==> src/rtl/fop_stream_pkg.sv <==
// Shared constants, state encoding and frame sizing for the fop serial front end.
// Frame length grows to 5 bits when FOP_STREAM_PARITY_EN is defined.
package fop_stream_pkg;

    localparam logic [15:0] FOP_SET_MASK = 16'h29AF;

    typedef enum logic {
        COLLECT = 1'b0,
        HOLD    = 1'b1
    } state_t;

    localparam int FRAME_LEN_DATA   = 4;
    localparam int FRAME_LEN_PARITY = 5;

`ifdef FOP_STREAM_PARITY_EN
    localparam int FRAME_LEN = FRAME_LEN_PARITY;
`else
    localparam int FRAME_LEN = FRAME_LEN_DATA;
`endif

    localparam int              CNT_IDX_W = 3;
    localparam logic [CNT_IDX_W-1:0] LAST_IDX = CNT_IDX_W'(FRAME_LEN - 1);

endpackage

==> src/rtl/fop_stream_fop_b.sv <==
// Existing behavioural fop stage: flags nibbles that belong to the fop set.
module fop_B
    import fop_stream_pkg::*;
(
    input  logic [3:0] nib,
    output logic       fop
);

    always_comb begin
        fop = FOP_SET_MASK[nib];
    end

endmodule

==> src/rtl/fop_stream.sv <==
// Serial-to-nibble front end for the fop stage with valid/ready output and saturating hit counter.
// Optional FOP_STREAM_PARITY_EN adds an even-parity bit per frame and the parity_err output.
module fop_stream
    import fop_stream_pkg::*;
#(
    parameter int CNT_W = 8
)
(
    input  logic             clk,
    input  logic             rst,
    input  logic             bit_in,
    input  logic             bit_valid,
    output logic             bit_ready,
    input  logic             out_ready,
    output logic             out_valid,
    output logic [3:0]       nib_out,
    output logic             fop_out,
    output logic [CNT_W-1:0] hit_cnt
`ifdef FOP_STREAM_PARITY_EN
    ,
    output logic             parity_err
`endif
);

    state_t                 state;
    state_t                 state_nxt;
    logic [CNT_IDX_W-1:0]   bit_cnt;
    logic [FRAME_LEN-2:0]   shift_reg;
    logic [FRAME_LEN-1:0]   frame_word;
    logic [3:0]             frame_nib;
    logic                   frame_fop;
    logic                   bit_take;
    logic                   frame_done;
    logic                   xfer;
    logic                   hit_inc;

    // The incoming bit completes the frame combinationally so the last bit can be captured directly.
    assign frame_word = {shift_reg, bit_in};
    assign frame_nib  = frame_word[FRAME_LEN-1 -: 4];

    fop_B u_fop (
        .nib (frame_nib),
        .fop (frame_fop)
    );

`ifdef FOP_STREAM_PARITY_EN
    assign hit_inc = xfer && fop_out && !parity_err;
`else
    assign hit_inc = xfer && fop_out;
`endif

    always_ff @(posedge clk) begin
        if (rst) begin
            state <= COLLECT;
        end else begin
            state <= state_nxt;
        end
    end

    always_comb begin
        state_nxt  = state;
        bit_ready  = 1'b0;
        bit_take   = 1'b0;
        frame_done = 1'b0;
        xfer       = 1'b0;
        case (state)
            COLLECT: begin
                bit_ready = 1'b1;
                if (bit_valid) begin
                    bit_take = 1'b1;
                    if (bit_cnt == LAST_IDX) begin
                        frame_done = 1'b1;
                        state_nxt  = HOLD;
                    end
                end
            end
            HOLD: begin
                if (out_ready) begin
                    xfer      = 1'b1;
                    state_nxt = COLLECT;
                end
            end
            default: state_nxt = COLLECT;
        endcase
    end

    always_ff @(posedge clk) begin
        if (rst) begin
            bit_cnt    <= '0;
            shift_reg  <= '0;
            out_valid  <= 1'b0;
            nib_out    <= '0;
            fop_out    <= 1'b0;
`ifdef FOP_STREAM_PARITY_EN
            parity_err <= 1'b0;
`endif
        end else begin
            if (bit_take) begin
                shift_reg <= frame_word[FRAME_LEN-2:0];
                bit_cnt   <= frame_done ? '0 : bit_cnt + CNT_IDX_W'(1);
            end
            // nib_out/fop_out are only rewritten by a new frame, so they persist after transfer.
            if (frame_done) begin
                out_valid  <= 1'b1;
                nib_out    <= frame_nib;
                fop_out    <= frame_fop;
`ifdef FOP_STREAM_PARITY_EN
                parity_err <= ^frame_word;
`endif
            end else if (xfer) begin
                out_valid <= 1'b0;
            end
        end
    end

    always_ff @(posedge clk) begin
        if (rst) begin
            hit_cnt <= '0;
        end else if (hit_inc && (hit_cnt != '1)) begin
            hit_cnt <= hit_cnt + CNT_W'(1);
        end
    end

endmodule

==> config.mk <==
export PLATFORM = asap7
export DESIGN_NAME = fop_stream
export DESIGN_NICKNAME = d
export VERILOG_FILES = /design/src/rtl/fop_stream_pkg.sv /design/src/rtl/fop_stream_fop_b.sv /design/src/rtl/fop_stream.sv
export SDC_FILE = /design/constraint.sdc
export NUM_CORES = 1
export LEC_CHECK = 0
export BUFFER_PORTS_ARGS = -buffer_cell BUFx2_ASAP7_75t_R
export CORE_MARGIN = 1
export CORE_UTILIZATION = 54
export CORNER = TC
export DETAILED_ROUTE_END_ITERATION = 8
export GPL_TIMING_DRIVEN = 0
export PLACE_DENSITY = 0.84
export SETUP_SLACK_MARGIN = 10.0
export SLEW_MARGIN = 20
export SYNTH_ARGS = -nofsm -noshare
export SYNTH_HDL_FRONTEND = slang
export SYNTH_SLANG_ARGS = --single-unit
export TNS_END_PERCENT = 10
==> constraint.sdc <==
# times in ps, capacitances in fF
create_clock -name clk -period 290 [get_ports clk]
set_input_delay 14.5 -clock clk [delete_from_list [all_inputs] [get_ports clk]]
set_output_delay 14.5 -clock clk [all_outputs]
set_load 2 [all_outputs]
== Word-level counts from Yosys, hierarchy flattened ==
Memories as Yosys holds them, arrays and structs flattened. A register that Yosys moved wholly into a read port is not among the register bits.
Index checks and enable logic that the tools add are counted.

* Input bits: 5
* Logic and storage cells: 28
* ROM bits: 16
* Memories: 1
* Output and inout port bits: 15
* Bits in registers: 20

{| class="wikitable"
|+ Memories
! memory !! words !! width !! rd ports !! clocked after memory_dff !! wr ports !! line !! source
|-
| (name not given) || 16 || 1 || 1 || 1 || 0 || fop_stream_fop_b.sv:10 || <nowiki>fop = FOP_SET_MASK[nib];</nowiki>
|}

* Equality and inequality tests: 2
* Bitwise logic cells: 1
* Mux-type cells: 13
* Add/subtract/negate cells: 2
* Reduce and logical (&&, ||, !) cells: 3

{| class="wikitable"
|+ Operator list
! kind !! count
|-
| two-way mux 1 bit || 11
|-
| adder 8 x 1 -> 8 bit (second input constant) || 1
|-
| inequality test 8 bit (second input constant) || 1
|-
| adder 3 x 1 -> 3 bit (second input constant) || 1
|-
| equality test 3 x 2 -> 1 bit (second input constant) || 1
|-
| two-way mux 3 bit || 1
|-
| logical AND 1 bit || 2
|-
| one-hot mux 1 bit (2 select lines) || 1
|-
| nonzero test 2 bit || 1
|-
| NOT 1 bit || 1
|}

== Depth between registers and ports, before layout ==
Gate-level depths: netlist (run 1).

* Depth in word-level cells: 5
* Mapped depth: 5
* Mapped depth without buffers: 4

== Cells and area by module ==
A second synthesis (run 1) with hierarchy kept.

* Cells, all modules: 113
* Area, all modules: 14.245 um2

{| class="wikitable"
|+ By module, submodules not included
! module !! area each (um2) !! instances !! cells an instance !! seq. area each (um2)
|-
| fop_stream || 13.647 || 1 || 107 || 6.124
|-
| fop_B || 0.598 || 1 || 6 || 0.000
|}

== Least setup slack after synthesis (run 1) ==
No wires, ideal clock.

* Path kind: reg2reg
* Start point: register hit_cnt[0]
* End point: register hit_cnt[7]
* Setup slack: 47.2 ps
* Stages on the path, launching flop included: 5
* Period minus slack after synthesis: 242.8 ps
* Setup time: 21.0 ps
* Path buffers: 0
* Data arrival time: 221.8 ps
* Data required time: 269.0 ps
* Cell sequence: DFFHQNx1 > OR4x1 > OR5x1 > OR3x1 > AOI21x1

* Cells in the longest elaborated chain, start to end: 2
* Elaborated cells on any way between the ends: 3
* Those cells by class: add/sub: 1; eq/ne: 1; reduce/logical: 1

{| class="wikitable"
|+ RTL lines
! what !! line !! source
|-
| start: declaration || fop_stream.sv:18 || <nowiki>output logic [CNT_W-1:0] hit_cnt</nowiki>
|-
| start signal: assignment || fop_stream.sv:120 || <nowiki>hit_cnt <= hit_cnt + CNT_W'(1);</nowiki>
|-
| branches (longest 2 deep; another with adder 8 x 1 -> 8 bit) || - ||
|}

Several ways; the timed one is not identified.
A chain may end at the register's enable or synchronous reset.

== Worst setup path in the final report (run 1) ==
Same ends and word-level chain as after synthesis.

==> impl_metrics.env, run 1 <==
export IMPL_fmax_ghz=3.91
export IMPL_pre_cts_ws_ps=34.8
export IMPL_p_clk_frac=0.277
export IMPL_cts_root_buf="BUFx2"
export IMPL_setup_viol=0
export IMPL_hold_violations=0
export IMPL_post_drt_wl_per_cell_um=1.35
export IMPL_clk_pin_slew_worst_paths_ps=37
export IMPL_grt_pass1_wl_um=388
export IMPL_ys_top_cells_by_area="DFFHQNx1 44%, OA211x2 11%, INVx1 6.3%, OAI21x1 5.9%, NAND2x1 3.8%"
export IMPL_grt_max_degree=12
export IMPL_tightest_slew_ps=73.6
export IMPL_finalNetCount=141
export IMPL_clock_sinks=21
export IMPL_ios=20
export IMPL_vias=1043
export IMPL_place_inst=162
export IMPL_syn_avg_cell_area_um2=0.128
export IMPL_syn_instance_count=108
export IMPL_end_kind="flip-flop"
export IMPL_cp_cell_sequence="OR4x1, OR5x1, OR3x1, AOI21x1"
export IMPL_synth_xor_xnor_area_share=0.0232
export IMPL_cts_tree="built"
export IMPL_largest_reg_flops=8
export IMPL_grt_pass1_vias=958
export IMPL_path_class="reg2reg"
export IMPL_die_w_um=7.06
export IMPL_die_h_um=7.06
export IMPL_cts_htree_levels=1
export IMPL_dr_pass1_iters=2
export IMPL_drv_slew=0
export IMPL_gp_congestion=0.468
export IMPL_drive_gt1_frac=0.385
export IMPL_initial_utilization=0.567
export IMPL_worst_slack_ps=33.9
export IMPL_cp_max_fo=6
export IMPL_ant_nets=0
export IMPL_fin_setup_tns_ps=0
export IMPL_yosysSeqAreaShare=0.443
export IMPL_reg_top3="hit_cnt x8, nib_out x4"
export IMPL_cts_made_buffers=3
export IMPL_stdcell_count=171
export IMPL_p_switching_uw=35.1
export IMPL_area_growth_pct=21.8
export IMPL_vias_per_cell=6.10
export IMPL_leakage_uw=0.0154
export IMPL_clock_path_buffers=2
export IMPL_diodes=0
export IMPL_clock_skew_ps=4.08
export IMPL_fin_crit_ps=256
export IMPL_rows=18
export IMPL_place_hpwl_um=170
export IMPL_relSlewSlack=0.770
export IMPL_dieArea_um2=49.9
export IMPL_netlist_area_um2=13.8
export IMPL_grt_overflow_total=0
export IMPL_syn_nets=113
export IMPL_worstPathArrival_ps=291
export IMPL_fp_coreArea_um2=24.4
export IMPL_cts_setup_buffers=0
export IMPL_status="complete, no violations"
export IMPL_synth_comb_area_leader="compound AO/OA/AOI/OAI gates"
export IMPL_post_route_period_util=0.883
export IMPL_route_detailed_drc=0
export IMPL_drtIter0Drc=19
export IMPL_grt_total_usage=0.0597
export IMPL_seq_power_share=0.617
export IMPL_synth_seq_cells=21
export IMPL_synthSimpleGateAreaFrac=0.218
export IMPL_largest_register="hit_cnt"
export IMPL_power_density_mw_per_mm2=8620
export IMPL_cts_resized=0
export IMPL_rsz0062_at_grt="no"
export IMPL_wl_um=231
export IMPL_synth_top_area_frac=0.443
export IMPL_yosysWarnings=1
export IMPL_clk_latency_ps=47
export IMPL_maxCapViolCount=0
export IMPL_ir_worst_vdd_mv=3.71
export IMPL_yosysUniqueCellTypes=20
export IMPL_internal_power_uw=110
export IMPL_post_synth_top_area_cell="DFFHQNx1"
export IMPL_startpoint_type="flip-flop"
export IMPL_share_comb_of_total_power=0.106
export IMPL_numPortBuffers=18
export IMPL_p_sw_frac=0.242
export IMPL_worst_path_max_delay_cell="DFFHQNx1"
export IMPL_min_path_type="in2reg"
export IMPL_worstPathRequired_ps=325
export IMPL_synthAdderAreaFrac=0
export IMPL_synth_compound_area_frac=0.232
export IMPL_crit_path_max_incr_delay_ps=76
==> path summary, 6_finish.rpt <==
path / to / cells after the start / from / slack [ps]
hold / removal: state / 4 / out_ready / 7
setup / recovery: hit_cnt[7] / 4 / hit_cnt[0] / 34
setup reg to reg: hit_cnt[7] / 4 / hit_cnt[0] / 34
hold reg to reg: bit_cnt[2] / 1 / bit_cnt[2] / 56
==> routing by layer <==
| layer | wire (µm) | track usage | up-vias |
|---|---|---|---|
| M5 | 11 | 0.0265 | 0 |
| M3 | 111 | 0.117 | 54 |
| M7 | 0 | 0 | - |
| M4 | 17 | 0.0184 | 17 |
| M6 | 0 | 0 | 0 |
| M1 | - | - | 424 |
| M2 | 91 | 0.130 | 548 |
==> worst max-delay path: cells and delay by family, from the launching register on <==
kind / cells / cell delay (ps)
simple gates: 3 / 155
flops: 1 / 76
compound gates: 1 / 12
==> power groups by stage <==
stage | Sequential [µW] | Clock, µW | Combinational, µW
finish | 89.7 | 40.2 | 15.4
global route | 89.8 | 42.5 | 16.1
CTS | 89.7 | 40.5 | 15.3
detailed placement | 93.6 | 0 | 14.1
global placement | 93.5 | 0 | 14.0
floorplan | 93.4 | 0 | 11.5
==> synthesized netlist by cell type <==
cell and count:
NOR3x1 1, OA21x2 2, XOR2x2 1, XNOR2x2 1, OA211x2 13, OAI21x1 7, NOR2x1 3, AND3x1 5
OR4x1 5, INVx1 20, AND2x2 2, NAND2x1 6, OR5x1 2, AOI21x1 2, AND3x2 1, BUFx2 4
OR2x2 1, DFFHQNx1 21, OR3x1 6, AO21x1 5
==> final cells by class <==
type / count / area, µm²
Buffer: 4 / 0.292
Clock buffer: 4 / 0.292
Fill cell: 142 / 7.55
Inverter: 20 / 0.875
Multi-Input combinational cell: 63 / 6.55
Sequential cell: 21 / 6.12
Tap cell: 36 / 1.05
Timing Repair Buffer: 23 / 1.68
==> per-stage QoR <==
step | hold slack [ps] | cell area [µm²] | utilization | power (µW)
after detailed placement | 38.6 | 16.2 | 0.664 | 108
after global routing | 7.17 | 16.9 | 0.691 | 148
after floorplan | 30.2 | 13.8 | - | 105
after CTS | 6.17 | 16.9 | 0.691 | 146
after global placement | 38.5 | 16.2 | 0.664 | 108
final | 7.29 | 16.9 | 0.691 | 145
==> layout by cell type (no fill, tap or decap) <==
cell type / Yosys / layout
OR2x2: 1 / 1
AND3x2: 1 / 1
OR4x1: 5 / 5
NOR2x1: 3 / 3
DFFHQNx1: 21 / 21
OR5x1: 2 / 2
AND3x1: 5 / 5
XNOR2x2: 1 / 1
XOR2x2: 1 / 1
AO21x1: 5 / 5
OAI21x1: 7 / 7
NOR3x1: 1 / 1
INVx1: 20 / 20
OA21x2: 2 / 2
BUFx2: 4 / 31
OR3x1: 6 / 6
OA211x2: 13 / 13
AOI21x1: 2 / 2
NAND2x1: 6 / 6
AND2x2: 2 / 2
==> kinds of logic (layout without fill, tap and decap cells) <==
group / after synthesis / count (layout)
buf+inv: 24 / 51
xor+xnor: 2 / 2
flops: 21 / 21
simple gates: 32 / 32
compound gates: 29 / 29
==> repair_timing <==
| item | in CTS | in global routing |
|---|---|---|
| hold buffers | 5 | 0 |
| hold endpoints to repair | 7 | 0 |
| setup endpoints to repair | 0 | 0 |
Power figures use the tool's default switching activity.
==> inputs of run 2 (changes only) <==
--- a/config.mk
+++ b/config.mk
@@ -6,8 +6,10 @@
 export NUM_CORES = 1
 export LEC_CHECK = 0
 export BUFFER_PORTS_ARGS = -buffer_cell BUFx2_ASAP7_75t_R
+export CELL_PAD_IN_SITES_DETAIL_PLACEMENT = 2
+export CELL_PAD_IN_SITES_GLOBAL_PLACEMENT = 2
 export CORE_MARGIN = 1
-export CORE_UTILIZATION = 54
+export CORE_UTILIZATION = 35
 export CORNER = TC
 export DETAILED_ROUTE_END_ITERATION = 8
 export GPL_TIMING_DRIVEN = 0
==> run 2 against run 1 <==
Largest cell class unchanged. Die area up 38%. Register-to-register slack got worse by 4 ps. Highest routed layer unchanged. Fmax shrank 1.4%. Non-clock buffer count stayed put. Global-route usage shrank 0.40 points. Sequential share of layout area fell by 0.77 points. Critical path depth is the same.
==> impl_metrics.env, run 2 (synthesis results as in run 1) <==
export IMPL_pre_cts_ws_ps=33.1
export IMPL_die_w_um=8.29
export IMPL_cp_max_fo=6
export IMPL_cts_made_buffers=3
export IMPL_worstPathArrival_ps=296
export IMPL_drtIter0Drc=12
export IMPL_drv_slew=0
export IMPL_relSlewSlack=0.772
export IMPL_tightest_slew_ps=72.9
export IMPL_grt_max_degree=13
export IMPL_mostFrequentLayoutCell="BUFx2"
export IMPL_end_kind="flip-flop"
export IMPL_maxCapViolCount=0
export IMPL_largest_reg_flops=8
export IMPL_startpoint_type="flip-flop"
export IMPL_r2r_end="hit_cnt[7]"
export IMPL_hp_start="out_ready"
export IMPL_reg_top3="hit_cnt x8, nib_out x4"
export IMPL_worst_slack_ps=30.3
export IMPL_largest_register="hit_cnt"
export IMPL_rsz0062_at_grt="no"
export IMPL_dr_pass1_iters=2
export IMPL_fp_coreArea_um2=36.9
export IMPL_cts_tree="built"
export IMPL_die_h_um=8.29
export IMPL_clock_skew_ps=4.46
export IMPL_status="complete, no violations"
export IMPL_cp_cell_sequence="OR4x1, OR5x1, OR3x1, AOI21x1"
export IMPL_worstRegToRegCells=4
export IMPL_route_detailed_drc=0
export IMPL_crit_path_max_incr_delay_ps=79
export IMPL_place_hpwl_um=217
export IMPL_power_density_mw_per_mm2=9180
export IMPL_clk_latency_ps=49
export IMPL_grt_pass1_vias=1107
export IMPL_cts_htree_levels=1
export IMPL_dieArea_um2=68.7
export IMPL_holdPathEnd="state"
export IMPL_final_cell_mix="30 x BUFx2, 21 x DFFHQNx1, 20 x INVx1, 13 x OA211x2, 7 x OAI21x1"
export IMPL_drive_gt1_frac=0.385
export IMPL_area_growth_pct=24.5
export IMPL_post_route_period_util=0.896
export IMPL_rrSetupSlack_ps=30
export IMPL_wl_um=288
export IMPL_fin_crit_ps=260
export IMPL_holdPathStages=4
export IMPL_worstPathRequired_ps=326
export IMPL_hold_violations=0
export IMPL_vias_per_cell=5.92
export IMPL_cts_resized=0
export IMPL_rows=22
export IMPL_finalNetCount=141
export IMPL_clk_pin_slew_worst_paths_ps=38
export IMPL_post_drt_wl_per_cell_um=1.61
export IMPL_grt_pass1_wl_um=486
export IMPL_path_class="reg2reg"
export IMPL_fin_setup_tns_ps=0
export IMPL_grt_overflow_total=0
export IMPL_vias=1059
export IMPL_cts_setup_buffers=0
export IMPL_fmax_ghz=3.85
export IMPL_min_path_type="in2reg"
export IMPL_initial_utilization=0.375
export IMPL_ir_worst_vdd_mv=1.88
export IMPL_numPortBuffers=18
export IMPL_gp_congestion=0.458
export IMPL_worst_path_max_delay_cell="DFFHQNx1"
export IMPL_setup_viol=0
export IMPL_diodes=0
export IMPL_leakage_uw=0.0157
export IMPL_grt_total_usage=0.0556
export IMPL_ant_nets=0
export IMPL_r2r_start="hit_cnt[0]"
export IMPL_cts_root_buf="BUFx2"
export IMPL_finalPower_uw=158
export IMPL_clock_path_buffers=2
export IMPL_ios=20
export IMPL_clock_sinks=21
## run 2: changes by cell type in the layout (fill, tap and decap cells not counted)
| cell | change |
|---|---|
| BUFx10 | +1 |
| BUFx2 | -1 |
## run 2: how the worst max path moves through the flow
| stage | startpoint | to | slack [ps] | cells past startpoint |
|---|---|---|---|---|
| finish | hit_cnt[0] | hit_cnt[7] | 30 | 4 |
| global route | hit_cnt[0] | hit_cnt[7] | 20 | 4 |
| CTS | hit_cnt[0] | hit_cnt[7] | 29 | 4 |
| detailed placement | hit_cnt[0] | hit_cnt[7] | 33 | 4 |
| global placement | hit_cnt[0] | hit_cnt[7] | 36 | 4 |
| floorplan | hit_cnt[0] | hit_cnt[7] | 47 | 4 |
## run 2: worst max-delay path, delay by kind of cell (launching register included)
kind            cells  cell delay, ps
flops               1              79
compound gates      1              12
simple gates        3             155
## run 2: final cells by class
class	count	area [µm²]
Timing Repair Buffer	23	1.68
Multi-Input combinational cell	63	6.55
Clock buffer	4	0.423
Tap cell	44	1.28
Inverter	20	0.875
Buffer	4	0.292
Fill cell	247	19.7
Sequential cell	21	6.12
## run 2: routing by layer
layer / GRT usage / share of wire / routed length (µm) / vias up
M7: 0 / 0 / 0 / -
M4: 0.00792 / 0.035 / 10 / 17
M3: 0.119 / 0.51 / 148 / 36
M2: 0.115 / 0.40 / 115 / 582
M6: 0 / 0 / 0 / 0
M1: - / - / - / 424
M5: 0.0281 / 0.045 / 13 / 0
## run 2: through the flow
step                      std cells  instance area [µm²]   util  hold slack, ps
after floorplan                 108                 13.8      -            30.2
after global placement          170                 16.4  0.445            39.0
after detailed placement        170                 16.4  0.445            39.6
after CTS                       179                 17.2  0.467            5.81
after global routing            179                 17.2  0.467            4.53
final                           179                 17.2  0.467            6.34
## run 2: what timing repair did
action,in CTS,in global routing
hold buffers,5,0
hold endpoints to repair,7,0
endpoints found under the setup margin,0,0
## run 2: power by group
group	switching, µW	internal [µW]	total [µW]
combinational	7.51	8.10	15.6
clock	27.7	25.1	52.9
sequential	1.78	87.9	89.6
==> inputs of run 3 (changes only) <==
--- a/config.mk
+++ b/config.mk
@@ -8,12 +8,13 @@
 export BUFFER_PORTS_ARGS = -buffer_cell BUFx2_ASAP7_75t_R
 export CELL_PAD_IN_SITES_DETAIL_PLACEMENT = 2
 export CELL_PAD_IN_SITES_GLOBAL_PLACEMENT = 2
-export CORE_MARGIN = 1
-export CORE_UTILIZATION = 35
+export CORE_MARGIN = 1.2
+export CORE_UTILIZATION = 36
 export CORNER = TC
+export CTS_BUF_LIST = BUFx4_ASAP7_75t_R
 export DETAILED_ROUTE_END_ITERATION = 8
 export GPL_TIMING_DRIVEN = 0
-export PLACE_DENSITY = 0.84
+export PLACE_DENSITY = 0.86
 export SETUP_SLACK_MARGIN = 10.0
 export SLEW_MARGIN = 20
 export SYNTH_ARGS = -nofsm -noshare
==> run 3 against run 2 <==
Critical path depth stayed put. Sequential share of layout area increased by 0.12 points. Worst hold slack worse by 0.54 ps. Worst setup slack better by 1.8 ps. Clock-buffer cell count fell by 1. Sequential power about the same. First-iteration DRC count increased to 3.3 times the previous value. Register-to-register slack improved by 2 ps. Combinational power hardly changed. Critical path type unchanged.
==> impl_metrics.env, run 3 (synthesis results as in run 1) <==
export IMPL_fin_worst_hold_slack_ps=5.79
export IMPL_worstPathArrival_ps=308
export IMPL_clock_sinks=21
export IMPL_drv_slew=0
export IMPL_clock_skew_ps=2.19
export IMPL_die_h_um=8.60
export IMPL_hold_violations=0
export IMPL_ant_nets=0
export IMPL_power_density_mw_per_mm2=8860
export IMPL_relSlewSlack=0.772
export IMPL_wl_um=270
export IMPL_drive_gt1_frac=0.385
export IMPL_vias_per_cell=5.59
export IMPL_fill_cells=247
export IMPL_gp_congestion=0.473
export IMPL_cts_root_buf="BUFx4"
export IMPL_cts_htree_levels=1
export IMPL_vias=1000
export IMPL_diodes=0
export IMPL_numPortBuffers=18
export IMPL_place_inst=170
export IMPL_grt_total_usage=0.0474
export IMPL_end_kind="flip-flop"
export IMPL_largest_register="hit_cnt"
export IMPL_clk_latency_ps=52
export IMPL_path_class="reg2reg"
export IMPL_ios=20
export IMPL_initial_utilization=0.378
export IMPL_place_hpwl_um=213
export IMPL_die_w_um=8.60
export IMPL_grt_pass1_vias=995
export IMPL_grt_overflow_total=0
export IMPL_post_drt_wl_per_cell_um=1.51
export IMPL_fin_crit_ps=258
export IMPL_mostFrequentLayoutCell="BUFx2"
export IMPL_tightest_slew_ps=73.0
export IMPL_reg_top3="hit_cnt x8, nib_out x4"
export IMPL_post_route_period_util=0.890
export IMPL_final_cell_mix="27 x BUFx2, 21 x DFFHQNx1, 20 x INVx1, 13 x OA211x2, 7 x OAI21x1"
export IMPL_worst_slack_ps=32.0
export IMPL_maxCapViolCount=0
export IMPL_fin_setup_tns_ps=0
export IMPL_cp_max_fo=6
export IMPL_ir_worst_vdd_mv=2.37
export IMPL_dieArea_um2=73.9
export IMPL_min_path_type="in2reg"
export IMPL_worstPathRequired_ps=340
export IMPL_grt_pass1_wl_um=459
export IMPL_status="complete, no violations"
export IMPL_fp_coreArea_um2=36.6
export IMPL_pre_cts_ws_ps=34.1
export IMPL_route_detailed_drc=0
export IMPL_clock_path_buffers=2
export IMPL_clk_pin_slew_worst_paths_ps=24
export IMPL_dr_pass1_iters=2
export IMPL_rows=22
export IMPL_leakage_uw=0.0156
export IMPL_cts_made_buffers=3
export IMPL_drtIter0Drc=39
export IMPL_finalNetCount=141
export IMPL_stdcell_count=179
export IMPL_setup_viol=0
export IMPL_rsz0062_at_grt="no"
export IMPL_fmax_ghz=3.88
export IMPL_cts_tree="built"
export IMPL_fin_util=0.469
export IMPL_largest_reg_flops=8
export IMPL_grt_max_degree=13
export IMPL_startpoint_type="flip-flop"
export IMPL_area_growth_pct=24.0
run 3: per-stage QoR:
| step | area, µm² | total power [µW] |
|---|---|---|
| 3_3_place_gp | 16.4 | 108 |
| 5_1_grt | 17.2 | 157 |
| 6_report | 17.2 | 152 |
| 4_1_cts | 17.2 | 153 |
| 3_5_place_dp | 16.4 | 108 |
| 2_1_floorplan | 13.8 | 105 |
run 3: cell type report:
class | instances | area [µm²] | share of cell area
plain buffers | 4 | 0.292 | 0.0170
clock buffers | 3 | 0.306 | 0.0178
well taps | 44 | 1.28 | 0.0748
clock inverters | 1 | 0.0583 | 0.00340
flip-flops and latches | 21 | 6.12 | 0.357
multi-input cells | 63 | 6.55 | 0.381
repair buffers | 23 | 1.68 | 0.0977
inverters | 20 | 0.875 | 0.0510
run 3: routing by layer:
metal | vias to the layer above | share of wire | routed length [µm] | global-route usage
M2 | 532 | 0.45 | 122 | 0.105
M1 | 424 | - | - | -
M4 | 16 | 0.033 | 9 | 0.0131
M3 | 28 | 0.46 | 123 | 0.0882
M7 | - | 0 | 0 | 0
M5 | 0 | 0.056 | 15 | 0.0250
M6 | 0 | 0 | 0 | 0
run 3: final timing paths:
check	start	endpoint	slack, ps	depth (start not counted)
worst max-delay path	hit_cnt[0]	hit_cnt[6]	32	4
worst min-delay path	out_ready	state	6	4
worst max register to register	hit_cnt[0]	hit_cnt[6]	32	4
worst min register to register	hit_cnt[7]	hit_cnt[7]	58	1
run 3: where the power goes:
| part | internal, µW | leakage (µW) | switching (µW) |
|---|---|---|---|
| Clock | 19.7 | 0.000409 | 26.9 |
| Combinational | 8.10 | 0.0105 | 7.33 |
| Sequential | 88.1 | 0.00463 | 1.82 |
| Total | 116 | 0.0156 | 36.1 |
run 3: what timing repair did:
action,4_1_cts,5_1_grt
setup endpoints to repair,0,0
hold endpoints to repair,7,0
hold buffers,5,0
gates resized for setup,0,0
setup buffers,0,0
run 3: worst max-delay path: stages (launching register included):
cell and delay (ps):
DFFHQNx1 73, OR4x1 51, OR5x1 67, OR4x1 44, AND3x2 20
